<file path="src/rtl/ram_b_pkg.sv">
// Shared types and constants for the RAM_B request-side controller.
// The byte-merge helper is used by ram_b_merge (built with RAM_B_CTRL_RMW_EN).
package ram_b_pkg;

  localparam int unsigned RAM_B_DEPTH = 128;
  localparam logic [15:0] RAM_B_TAG   = 16'hFF37;
  localparam int unsigned ADDR_W      = 20;
  localparam int unsigned DATA_W      = 32;
  localparam int unsigned TAG_W       = 16;
  localparam int unsigned BE_W        = DATA_W / 8;

  typedef enum logic [2:0] {
    ST_IDLE,
    ST_READ,
    ST_WAIT,
    ST_WRITE,
    ST_RESP
  } state_e;

  // Request fields latched at acceptance for the read-modify-write flow.
  typedef struct packed {
    logic [DATA_W-1:0] wdata;
    logic [BE_W-1:0]   be;
  } rmw_req_t;

  function automatic logic [DATA_W-1:0] be_to_mask(input logic [BE_W-1:0] be);
    logic [DATA_W-1:0] m;
    m = '0;
    for (int i = 0; i < BE_W; i++) m[8*i +: 8] = {8{be[i]}};
    return m;
  endfunction

endpackage

</file>
<file path="src/rtl/ram_b_merge.sv">
// Combinational byte merge: enabled bytes from new_i, the rest from old_i.
module ram_b_merge
  import ram_b_pkg::*;
(
  input  logic [DATA_W-1:0] old_i,
  input  logic [DATA_W-1:0] new_i,
  input  logic [BE_W-1:0]   be_i,
  output logic [DATA_W-1:0] merged_o
);

  logic [DATA_W-1:0] mask;

  assign mask     = be_to_mask(be_i);
  assign merged_o = (new_i & mask) | (old_i & ~mask);

endmodule

</file>
<file path="src/rtl/ram_b_ctrl.sv">
// Single-outstanding request controller in front of the tagged RAM_B memory.
// Define RAM_B_CTRL_RMW_EN to build byte-masked writes as read-modify-write.
module ram_b_ctrl
  import ram_b_pkg::*;
#(
  parameter int unsigned DEPTH = RAM_B_DEPTH,
  parameter logic [15:0] TAG   = RAM_B_TAG
) (
  input  logic              clka,
  input  logic              rst_n,
  input  logic              req_valid,
  output logic              req_ready,
  input  logic              req_we,
  input  logic [ADDR_W-1:0] req_addr,
  input  logic [DATA_W-1:0] req_wdata,
  input  logic [BE_W-1:0]   req_be,
  output logic              rsp_valid,
  input  logic              rsp_ready,
  output logic [DATA_W-1:0] rsp_rdata,
  output logic              rsp_err,
  output logic [ADDR_W-1:0] addra,
  output logic [DATA_W-1:0] dina,
  output logic              wea,
  input  logic [47:0]       douta
);

  state_e            state_q;
  logic              req_ready_q;
  logic              rsp_valid_q;
  logic              rsp_err_q;
  logic [DATA_W-1:0] rsp_rdata_q;
  logic [ADDR_W-1:0] addra_q;
  logic [DATA_W-1:0] dina_q;
  logic              wea_q;

  logic accept;
  logic in_range;
  logic tag_ok;

  assign accept   = req_valid && req_ready_q;
  assign in_range = req_addr < ADDR_W'(DEPTH);
  assign tag_ok   = douta[47:32] == TAG;

`ifdef RAM_B_CTRL_RMW_EN
  rmw_req_t          rmw_q;
  logic              rmw_pend_q;
  logic [DATA_W-1:0] merged_d;

  ram_b_merge u_merge (
    .old_i    (douta[DATA_W-1:0]),
    .new_i    (rmw_q.wdata),
    .be_i     (rmw_q.be),
    .merged_o (merged_d)
  );
`else
  logic unused_be;
  assign unused_be = ^req_be;
`endif

  always_ff @(posedge clka or negedge rst_n) begin
    if (!rst_n) begin
      state_q     <= ST_IDLE;
      req_ready_q <= 1'b0;
      rsp_valid_q <= 1'b0;
      rsp_err_q   <= 1'b0;
      rsp_rdata_q <= '0;
      addra_q     <= '0;
      dina_q      <= '0;
      wea_q       <= 1'b0;
`ifdef RAM_B_CTRL_RMW_EN
      rmw_q       <= '0;
      rmw_pend_q  <= 1'b0;
`endif
    end else begin
      wea_q <= 1'b0;
      case (state_q)
        ST_IDLE: begin
          req_ready_q <= 1'b1;
          if (accept) begin
            req_ready_q <= 1'b0;
            rsp_rdata_q <= '0;
            rsp_err_q   <= 1'b0;
`ifdef RAM_B_CTRL_RMW_EN
            rmw_pend_q  <= 1'b0;
`endif
            // Out-of-range requests never touch the memory port.
            if (!in_range) begin
              rsp_err_q <= 1'b1;
              state_q   <= ST_RESP;
            end else if (!req_we) begin
              addra_q <= req_addr;
              state_q <= ST_READ;
            end
`ifdef RAM_B_CTRL_RMW_EN
            else if (req_be == '0) begin
              state_q <= ST_RESP;
            end else if (req_be != '1) begin
              addra_q    <= req_addr;
              rmw_q      <= '{wdata: req_wdata, be: req_be};
              rmw_pend_q <= 1'b1;
              state_q    <= ST_READ;
            end
`endif
            else begin
              addra_q <= req_addr;
              dina_q  <= req_wdata;
              wea_q   <= 1'b1;
              state_q <= ST_WRITE;
            end
          end
        end
        ST_READ: state_q <= ST_WAIT;
        ST_WAIT: begin
`ifdef RAM_B_CTRL_RMW_EN
          if (rmw_pend_q) begin
            // A bad tag aborts the merge so a corrupt word is never rewritten.
            if (tag_ok) begin
              dina_q  <= merged_d;
              wea_q   <= 1'b1;
              state_q <= ST_WRITE;
            end else begin
              rsp_err_q   <= 1'b1;
              rsp_valid_q <= 1'b1;
              state_q     <= ST_RESP;
            end
          end else
`endif
          begin
            rsp_rdata_q <= douta[DATA_W-1:0];
            rsp_err_q   <= !tag_ok;
            rsp_valid_q <= 1'b1;
            state_q     <= ST_RESP;
          end
        end
        ST_WRITE: begin
          rsp_valid_q <= 1'b1;
          state_q     <= ST_RESP;
        end
        ST_RESP: begin
          // Paths that enter RESP straight from IDLE present the response one edge later.
          if (!rsp_valid_q) begin
            rsp_valid_q <= 1'b1;
          end else if (rsp_ready) begin
            rsp_valid_q <= 1'b0;
            req_ready_q <= 1'b1;
            state_q     <= ST_IDLE;
          end
        end
        default: state_q <= ST_IDLE;
      endcase
    end
  end

  assign req_ready = req_ready_q;
  assign rsp_valid = rsp_valid_q;
  assign rsp_rdata = rsp_rdata_q;
  assign rsp_err   = rsp_err_q;
  assign addra     = addra_q;
  assign dina      = dina_q;
  assign wea       = wea_q;

endmodule

</file>
<file path="config.mk">
export PLATFORM = asap7
export DESIGN_NAME = ram_b_ctrl
export DESIGN_NICKNAME = d
export VERILOG_FILES = /design/src/rtl/ram_b_pkg.sv /design/src/rtl/ram_b_merge.sv /design/src/rtl/ram_b_ctrl.sv
export SDC_FILE = /design/constraint.sdc
export NUM_CORES = 1
export LEC_CHECK = 0
export CAP_MARGIN = 10
export CORE_ASPECT_RATIO = 0.75
export CORE_UTILIZATION = 51
export CORNER = TC
export DETAILED_ROUTE_END_ITERATION = 12
export DONT_BUFFER_PORTS = 1
export PLACE_DENSITY = 0.68
export RECOVER_POWER = 50
export SLEW_MARGIN = 20
export SYNTH_ARGS = -nofsm -noshare
export SYNTH_HDL_FRONTEND = slang
export SYNTH_SLANG_ARGS = --single-unit
</file>
<file path="constraint.sdc">
# times in ps, capacitances in fF
create_clock -name clka -period 280 [get_ports clka]
set_input_delay 28 -clock clka [delete_from_list [all_inputs] [get_ports clka]]
set_output_delay 28 -clock clka [all_outputs]
set_load 2 [all_outputs]
</file>
==> flow_summary.yaml, run 1 <==
outcome:
  status: "finished clean"
clocking:
  postCtsSetupBuffers: 0
  cts_tree: "built"
  cts-root-buf: "BUFx4"
  cts_max_level: 3
  clkLatencyLatePin_ps: 64
  clk_pin_slew_worst_paths_ps: 30
  cts_made_buffers: 9
  cts_sinks: 91
  cts_buffer_depth: 2
run:
  drv_cap: 0
sta:
  fmax_ghz: 3.662
  fin_crit_sh: 0.9752
  fin_worst_skew_ps: 3.750
  finalCriticalPeriod_ps: 273.1
  rsz0062_at_grt: "false"
  slew_violations: 0
  finalSetupViolCount: 0
  setup_tns_ps: 0
  hold_violations: 0
  hold_slack_ps: 4.118
  worstMarginPinSlew_ps: 164.5
  relSlewSlack: 0.4858
  layout_setup_ws_ps: 6.948
finish:
  fin_cells: 740
  fin_area_sq_um: 80.03
  nets: 776
  seqCellArea_sq_um: 34.50
  fillers: 563
  drive_gt1_frac: 0.3512
  diodes: 0
  multi_input_area_sq_um: 18.01
  syn_to_final_growth_pct: 32.04
worst_setup_path:
  crit_top_cell: "BUFx6f"
  cp_max_fo: 32
  path_buf_inv: 2
  critical_path_class: "reg -> reg"
  end_kind: "flip-flop"
  crit_family: "simple AND/OR/NAND/NOR gates"
  crit_arrival_ps: 330
  cpPeakStageDelay_ps: 72
  required_ps: 337
  crit_chain: "NAND2x2 > OR4x2 > BUFx6f > NOR3x2 > BUFx6f > OAI21x1"
  cp_slowest_cell: "DFFASRHQNx1"
  start_kind: "flip-flop"
place:
  io_buffers: 0
  dp_slack_ps: 19.32
  postPlaceCellArea_sq_um: 65.07
  gp_congestion: 0.5761
  dp_cells: 542
  dpl.hpwl_um: 886.5
power_and_ir_drop:
  seqPwrFrac: 0.430
  p_clk_frac: 0.350
  swShare: 0.3552
  vdd_drop_max_uv: 2981
  combPwrFrac: 0.220
  switching_power_mw: 0.2209
  p_per_area_mw_per_mm2: 7771
  p_leak_nw: 60.42
  p_int_mw: 0.4010
detailed_routing:
  ant_nets: 0
  routed_wl_um: 1401
  dr.pass1.iters: 3
  vias: 4626
  route.detailed.drc: 0
  routedWlPerCell_um: 1.893
  avgViaCountPerCell: 6.251
  drt_iter0_drc: 111
global_route:
  grt_max_degree: 59
  grt_first_pass_wirelength_um: 2053
  grt_overflow: 0
  first_global_vias: 4237
  grt_usage: 0.09492
floorplanning:
  core_sq_um: 115.0
  die_x_um: 14.59
  dieArea_sq_um: 166.9
  dieHeight_um: 11.44
  num_rows: 34
  pin_count: 197
  start_util: 0.5270
logic_synthesis:
  yosys_register_bits: 91
  ys_async_sr_fraction: 1.000
  yosysSeqAreaShare: 0.5692
  syn_inst: 397
  synth_top_area_frac: 0.5692
  synth_flop_cell: "DFFASRHQNx1"
  synth_area_leaders: "DFFASRHQNx1 (57%), INVx1 (9.0%), AO22x1 (6.9%)"
  syn_area_per_cell_sq_um: 0.1527
  ys_types: 29
  ys_warn_count: 1
  syn_area_sq_um: 60.61
  synth_area_leader_cell: "DFFASRHQNx1"
hold_path:
  hp-class: "in -> reg"
==> power groups by stage <==
stage	clock network [mW]	logic, mW	registers, mW
global route	0.232	0.143	0.268
finish	0.217	0.137	0.268
global placement	0	0.0914	0.277
floorplan	0	0.0807	0.279
detailed placement	0	0.0922	0.277
CTS	0.221	0.119	0.268
==> worst reg2reg max path, delay by kind of cell, from the launching register on <==
kind	cells	stage delay (ps)
simple gates	3	94
buf+inv	2	69
flops	1	72
compound gates	1	31
==> metrics by stage <==
stage          utilization  total power, mW
3_3_place_gp        0.5658           0.3680
2_1_floorplan            -           0.3593
6_report            0.6959           0.6219
3_5_place_dp        0.5658           0.3688
4_1_cts             0.6525           0.6084
5_1_grt             0.6959           0.6430
==> timing repair <==
item,CTS,global route
endpoints found under the hold margin,166,53
hold buffers,113,67
setup endpoints to repair,0,1
==> registers in the layout, summed over array words and instances (netlist names) <==
signal and flops:
wea 1, req_ready 1, rsp_rdata 32, rsp_err 1, dina 32, addra 20, state_q 3, rsp_valid 1
==> layout by cell type, fill, tap and decap left out, types with 2 or more instances in the layout <==
master / count
AND2x2: 3
AND2x4: 10
AND3x1: 2
AND4x1: 6
AO21x1: 2
AO22x1: 32
AOI211x1: 2
AOI21x1: 2
BUFx2: 183
BUFx3: 5
BUFx4: 9
BUFx6f: 4
DFFASRHQNx1: 91
INVx1: 125
INVx4: 5
NAND2x1: 2
NOR2x1: 3
OA21x2: 8
OAI21x1: 32
OR3x1: 10
OR4x1: 35
TIEHIx1: 91
==> synth_stat cells, types with 3 or more instances <==
| library cell | n |
|---|---|
| OA21x2 | 8 |
| AND2x4 | 10 |
| OR3x1 | 10 |
| AO22x1 | 32 |
| NOR2x1 | 4 |
| OAI21x1 | 32 |
| DFFASRHQNx1 | 91 |
| AND4x1 | 6 |
| BUFx6f | 8 |
| AND2x2 | 3 |
| BUFx2 | 6 |
| INVx1 | 125 |
| OR4x1 | 35 |
| BUFx3 | 7 |
==> cell families after synthesis <==
family | count (synthesis) | synth area share
buffers and inverters | 149 | 0.1340
DFF | 91 | 0.5692
AOI/OAI and AO/OA | 79 | 0.1592
and+or+nand+nor | 77 | 0.1369
other | 1 | 0.0007217
==> layer usage <==
metal  routed length, um  GRT usage  up-vias
M3                   649     0.1731      409
M2                   444     0.2020     2398
M5                   105    0.04558        0
M4                   202    0.05338      115
M7                     0          0        -
M6                     0          0        0
M1                     -          -     1704
==> path summary, 6_finish.rpt <==
check                         startpoint             to  slack, ps  cells past startpoint
setup / recovery              state_q[1]        dina[6]          7                      6
hold / removal             req_wdata[22]       dina[22]          4                      5
setup reg to reg              state_q[1]        dina[6]          7                      6
hold reg to reg                 dina[31]       dina[31]         55                      1
max in group asynchronous          rst_n  rsp_rdata[28]         88                      6
min in group asynchronous          rst_n       addra[9]         29                      4
==> final cells by class <==
cell class / instances / share of cell area
Inverter: 127 / 0.07050
Multi-Input combinational cell: 156 / 0.2250
Timing Repair Buffer: 191 / 0.1785
Sequential cell: 91 / 0.4310
Tap cell: 68 / 0.02478
Tie cell: 91 / 0.04974
Clock buffer: 11 / 0.01494
Clock inverter: 5 / 0.005465
(Power assumes the default switching activity.)
==> run 2, diff against run 1 <==
--- a/config.mk
+++ b/config.mk
@@ -13,7 +13,8 @@
 export DONT_BUFFER_PORTS = 1
 export PLACE_DENSITY = 0.68
-export RECOVER_POWER = 50
 export SLEW_MARGIN = 20
 export SYNTH_ARGS = -nofsm -noshare
 export SYNTH_HDL_FRONTEND = slang
+export SYNTH_HIERARCHICAL = 1
+export SYNTH_MINIMUM_KEEP_SIZE = 0
 export SYNTH_SLANG_ARGS = --single-unit
==> constraint.sdc (replaced) <==
# times in ps, capacitances in fF
create_clock -name clka -period 280 [get_ports clka]
set_input_delay 28 -clock clka [delete_from_list [all_inputs] [get_ports clka]]
set_output_delay 28 -clock clka [all_outputs]
set_load 0.5 [all_outputs]
==> flow_summary.yaml, run 2 <==
logic_synthesis:
  syn_inst: 397
  yosys_register_bits: 91
  syn_area_sq_um: 60.61
  post-synth-top-count-cell: "INVx1"
  synth_top_area_frac: 0.5692
  ys_types: 29
  syn_area_per_cell_sq_um: 0.1527
  ys_warn_count: 32
  synth_area_leader_cell: "DFFASRHQNx1"
  synth_flop_cell: "DFFASRHQNx1"
  yosysSeqAreaShare: 0.5692
  ys_async_sr_fraction: 1.000
  synth_area_leaders: "DFFASRHQNx1 (57%), INVx1 (9.0%), AO22x1 (6.9%)"
  synth_common_cells: "INVx1 (125), DFFASRHQNx1 (91), OR4x1 (35)"
detailed_routing:
  vias: 4651
  drt_iter0_drc: 126
  avgViaCountPerCell: 6.285
  routedWlPerCell_um: 1.897
  routed_wl_um: 1404
  dr.pass1.iters: 3
  route.detailed.drc: 0
  ant_nets: 0
sta:
  fin_worst_skew_ps: 4.599
  rsz0062_at_grt: "false"
  fin_crit_sh: 0.9848
  relSlewSlack: 0.5654
  slew_violations: 0
  setup_tns_ps: 0
  worstMarginPinSlew_ps: 139.1
  fmax_ghz: 3.627
  finalCriticalPeriod_ps: 275.7
  hold_slack_ps: 3.936
  hold_violations: 0
  finalSetupViolCount: 0
floorplanning:
  dieArea_sq_um: 166.9
  core_sq_um: 115.0
  dieHeight_um: 11.44
  die_x_um: 14.59
  pin_count: 197
  start_util: 0.5270
  num_rows: 34
global_route:
  first_global_vias: 4237
  grt_overflow: 0
  grt_usage: 0.09492
  grt_first_pass_wirelength_um: 2053
  grt_max_degree: 59
worst_setup_path:
  start_kind: "flip-flop"
  critical_path_class: "reg -> reg"
  required_ps: 337
  cp_max_fo: 32
  end_kind: "flip-flop"
  reg2regPathDepth: 6
  crit_arrival_ps: 332
power_and_ir_drop:
  seqPwrFrac: 0.430
  p_leak_nw: 61.37
  p_per_area_mw_per_mm2: 7726
  swShare: 0.3521
  switching_power_mw: 0.2192
  combPwrFrac: 0.220
  vdd_drop_max_uv: 2990
  p_clk_frac: 0.350
  p_int_mw: 0.4032
outcome:
  status: "finished clean"
clocking:
  cts_tree: "built"
  cts-root-buf: "BUFx4"
  clk_pin_slew_worst_paths_ps: 30
  cts_sinks: 91
  cts_made_buffers: 9
  cts_buffer_depth: 2
  clkLatencyLatePin_ps: 64
  cts_max_level: 3
finish:
  utilization: 0.7006
  syn_to_final_growth_pct: 32.93
  drive_gt1_frac: 0.3512
  diodes: 0
  fillers: 557
  final_cell_mix: "BUFx2 (180), INVx1 (125), DFFASRHQNx1 (91), TIEHIx1 (91), OR4x1 (35)"
  layout_commonest_cell: "BUFx2"
  fin_area_sq_um: 80.57
  nets: 776
hold_path:
  hp-class: "in -> reg"
  hold_depth: 5
place:
  io_buffers: 0
  dpl.hpwl_um: 886.5
  postPlaceCellArea_sq_um: 65.07
  gp_congestion: 0.5761
run:
  drv_cap: 0
-- run 2: cell counts after synthesis --
Identical to the previous run, type by type.
-- run 2: final cells by class --
| class | count | area [sq um] | area share |
|---|---|---|---|
| Clock buffer | 11 | 1.196 | 0.01484 |
| Multi-Input combinational cell | 156 | 18.01 | 0.2235 |
| Sequential cell | 91 | 34.50 | 0.4282 |
| Tap cell | 68 | 1.983 | 0.02461 |
| Clock inverter | 5 | 0.4374 | 0.005429 |
| Tie cell | 91 | 3.980 | 0.04940 |
| Timing Repair Buffer | 191 | 14.83 | 0.1840 |
| Inverter | 127 | 5.642 | 0.07003 |
-- run 2: worst max-delay path: stages, from the launching register on --
cell	delay, ps
DFFASRHQNx1	73
NAND2x2	16
OR4x2	53
BUFx6f	28
NOR3x2	18
BUFx6f	40
OAI21x1	18
-- run 2: path summary, 6_finish.rpt --
| check | startpoint | endpoint | slack (ps) |
|---|---|---|---|
| min in group asynchronous | rst_n | addra[9] | 8 |
| max in group asynchronous | rst_n | rsp_rdata[28] | 160 |
| min | req_wdata[22] | dina[22] | 4 |
| min reg2reg | dina[31] | dina[31] | 55 |
| max | state_q[1] | dina[6] | 4 |
| max reg2reg | state_q[1] | dina[6] | 4 |
-- run 2: power groups by stage --
stage	Sequential, mW	Combinational [mW]	Clock [mW]
2_1_floorplan	0.279	0.0783	0
3_3_place_gp	0.277	0.0890	0
3_5_place_dp	0.277	0.0898	0
4_1_cts	0.268	0.117	0.221
5_1_grt	0.268	0.143	0.232
6_report	0.268	0.137	0.218
-- run 2: logic make-up after synthesis --
| group | share of synthesized area |
|---|---|
| flops | 0.5692 |
| compound gates | 0.1592 |
| buf+inv | 0.1340 |
| simple gates | 0.1369 |
| other cells | 0.0007217 |
-- run 2: per-stage QoR --
step | setup WS, ps | cells | total power, mW
after floorplan | 12.17 | 487 | 0.3569
after global placement | 22.03 | 542 | 0.3656
after detailed placement | 19.32 | 542 | 0.3665
after CTS | 12.98 | 671 | 0.6061
after global routing | 2.269 | 740 | 0.6433
final | 4.253 | 740 | 0.6225
-- run 2: routing by layer --
layer  track usage  part of all wire  vias up  wire length, um
M7               0                 0        -                0
M4         0.05338              0.15      113              207
M5         0.04558             0.075        0              105
M1               -                 -     1704                -
M2          0.2020              0.32     2417              446
M3          0.1731              0.46      417              644
M6               0                 0        0                0
-- run 2: repair_timing --
| action | CTS | global route |
|---|---|---|
| setup buffers | 0 | 0 |
| hold buffers | 113 | 67 |
| endpoints found under the setup margin | 0 | 1 |
| endpoints found under the hold margin | 166 | 53 |
==> run 3, diff against run 2 <==
CELL_PAD_IN_SITES_DETAIL_PLACEMENT = 0   (was default)
CELL_PAD_IN_SITES_GLOBAL_PLACEMENT = 1   (was default)
CORE_UTILIZATION = 48   (was 51)
PLACE_DENSITY = 0.79   (was 0.68)
==> flow_summary.yaml, run 3 (synthesis results as in run 2) <==
outcome:
  status: "finished clean"
sta:
  relSlewSlack: 0.7440
  finalSetupViolCount: 0
  hold_violations: 0
  setup_tns_ps: 0
  fmax_ghz: 3.659
  finalCriticalPeriod_ps: 273.3
  layout_setup_ws_ps: 6.714
  fin_crit_sh: 0.9760
  hold_slack_ps: 5.667
  slew_violations: 0
  worstMarginPinSlew_ps: 81.91
  rsz0062_at_grt: "false"
  fin_worst_skew_ps: 3.641
place:
  dp_slack_ps: 7.966
  dpl.hpwl_um: 912.9
  io_buffers: 0
  gp_congestion: 0.5761
  dp_cells: 548
  postPlaceCellArea_sq_um: 65.54
hold_path:
  hold_start: "req_wdata[19]"
  hp-class: "in -> reg"
  hold_depth: 5
  worst_hold_path.endpoint: "dina[19]"
worst_setup_path:
  crit_arrival_ps: 319
  critical_path_class: "reg -> reg"
  reg2regPathDepth: 5
  worstReg2RegStart: "state_q[1]"
  cp_slowest_cell: "DFFASRHQNx1"
  cp_max_fo: 17
  r2r_slack_ps: 7
  reg2reg_to: "dina[6]"
  cpPeakStageDelay_ps: 72
  crit_chain: "NAND2x2 > OR4x2 > BUFx6f > OR4x1 > OAI21x1"
  end_kind: "flip-flop"
  start_kind: "flip-flop"
  required_ps: 326
power_and_ir_drop:
  p_leak_nw: 62.83
  p_per_area_mw_per_mm2: 7787
  p_total_mw: 0.6345
  vdd_drop_max_uv: 3768
detailed_routing:
  route.detailed.drc: 0
  ant_nets: 0
  vias: 4744
  routed_wl_um: 1435
  avgViaCountPerCell: 6.317
  dr.pass1.iters: 6
  drt_iter0_drc: 173
  routedWlPerCell_um: 1.911
floorplanning:
  die_x_um: 14.98
  num_rows: 35
  core_sq_um: 122.0
  dieArea_sq_um: 175.7
  dieHeight_um: 11.73
  pin_count: 197
  start_util: 0.4969
clocking:
  cts_sinks: 91
  cts_tree: "built"
  cts_max_level: 3
  clkLatencyLatePin_ps: 64
  cts_made_buffers: 9
  cts-root-buf: "BUFx4"
  cts_buffer_depth: 2
  clk_pin_slew_worst_paths_ps: 27
finish:
  nets: 785
  layout_commonest_cell: "BUFx2"
  diodes: 0
  utilization: 0.6680
  syn_to_final_growth_pct: 34.42
  fin_area_sq_um: 81.47
  drive_gt1_frac: 0.3583
  fillers: 609
  fin_cells: 751
  final_cell_mix: "BUFx2 (185), INVx1 (125), DFFASRHQNx1 (91), TIEHIx1 (91), OR4x1 (35)"
run:
  drv_cap: 0
global_route:
  first_global_vias: 4437
  grt_overflow: 0
  grt_first_pass_wirelength_um: 2101
  grt_usage: 0.09295
  grt_max_degree: 56
[run 3: timing repair]
action	4_1_cts	5_1_grt
endpoints found under the hold margin	167	59
setup buffers	0	0
hold buffers	115	69
[run 3: how the worst max path moves through the flow]
stage	from	to	cells past startpoint
2_1_floorplan	state_q[1]	dina[0]	5
3_3_place_gp	state_q[0]	dina[29]	5
3_5_place_dp	state_q[1]	dina[26]	5
4_1_cts	state_q[1]	dina[26]	5
5_1_grt	state_q[0]	dina[30]	5
6_report	state_q[1]	dina[6]	5
[run 3: cell type report]
class	count	area [sq um]	share of cell area
Clock buffer	13	1.443	0.01772
Clock inverter	3	0.2479	0.003042
Inverter	127	5.642	0.06926
Multi-Input combinational cell	156	17.95	0.2203
Sequential cell	91	34.50	0.4234
Tap cell	70	2.041	0.02505
Tie cell	91	3.980	0.04885
Timing Repair Buffer	200	15.67	0.1924
[run 3: layer usage]
layer	track usage	wire, um	up-vias
M1	-	-	1722
M2	0.1889	452	2485
M3	0.1814	698	396
M4	0.04471	172	139
M5	0.04514	111	2
M6	0	0	0
M7	0	0	-
[run 3: report_power, final]
| part | switching, mW | internal (mW) |
|---|---|---|
| Clock | 0.127 | 0.0969 |
| Sequential | 0.00397 | 0.264 |
| Combinational | 0.0829 | 0.0594 |
| Total | 0.214 | 0.420 |
[run 3: worst max-delay path: cells and delay by family (launching register included)]
kind | cells | cell delay, ps
buf+inv | 1 | 35
flops | 1 | 72
compound gates | 1 | 11
simple gates | 3 | 131
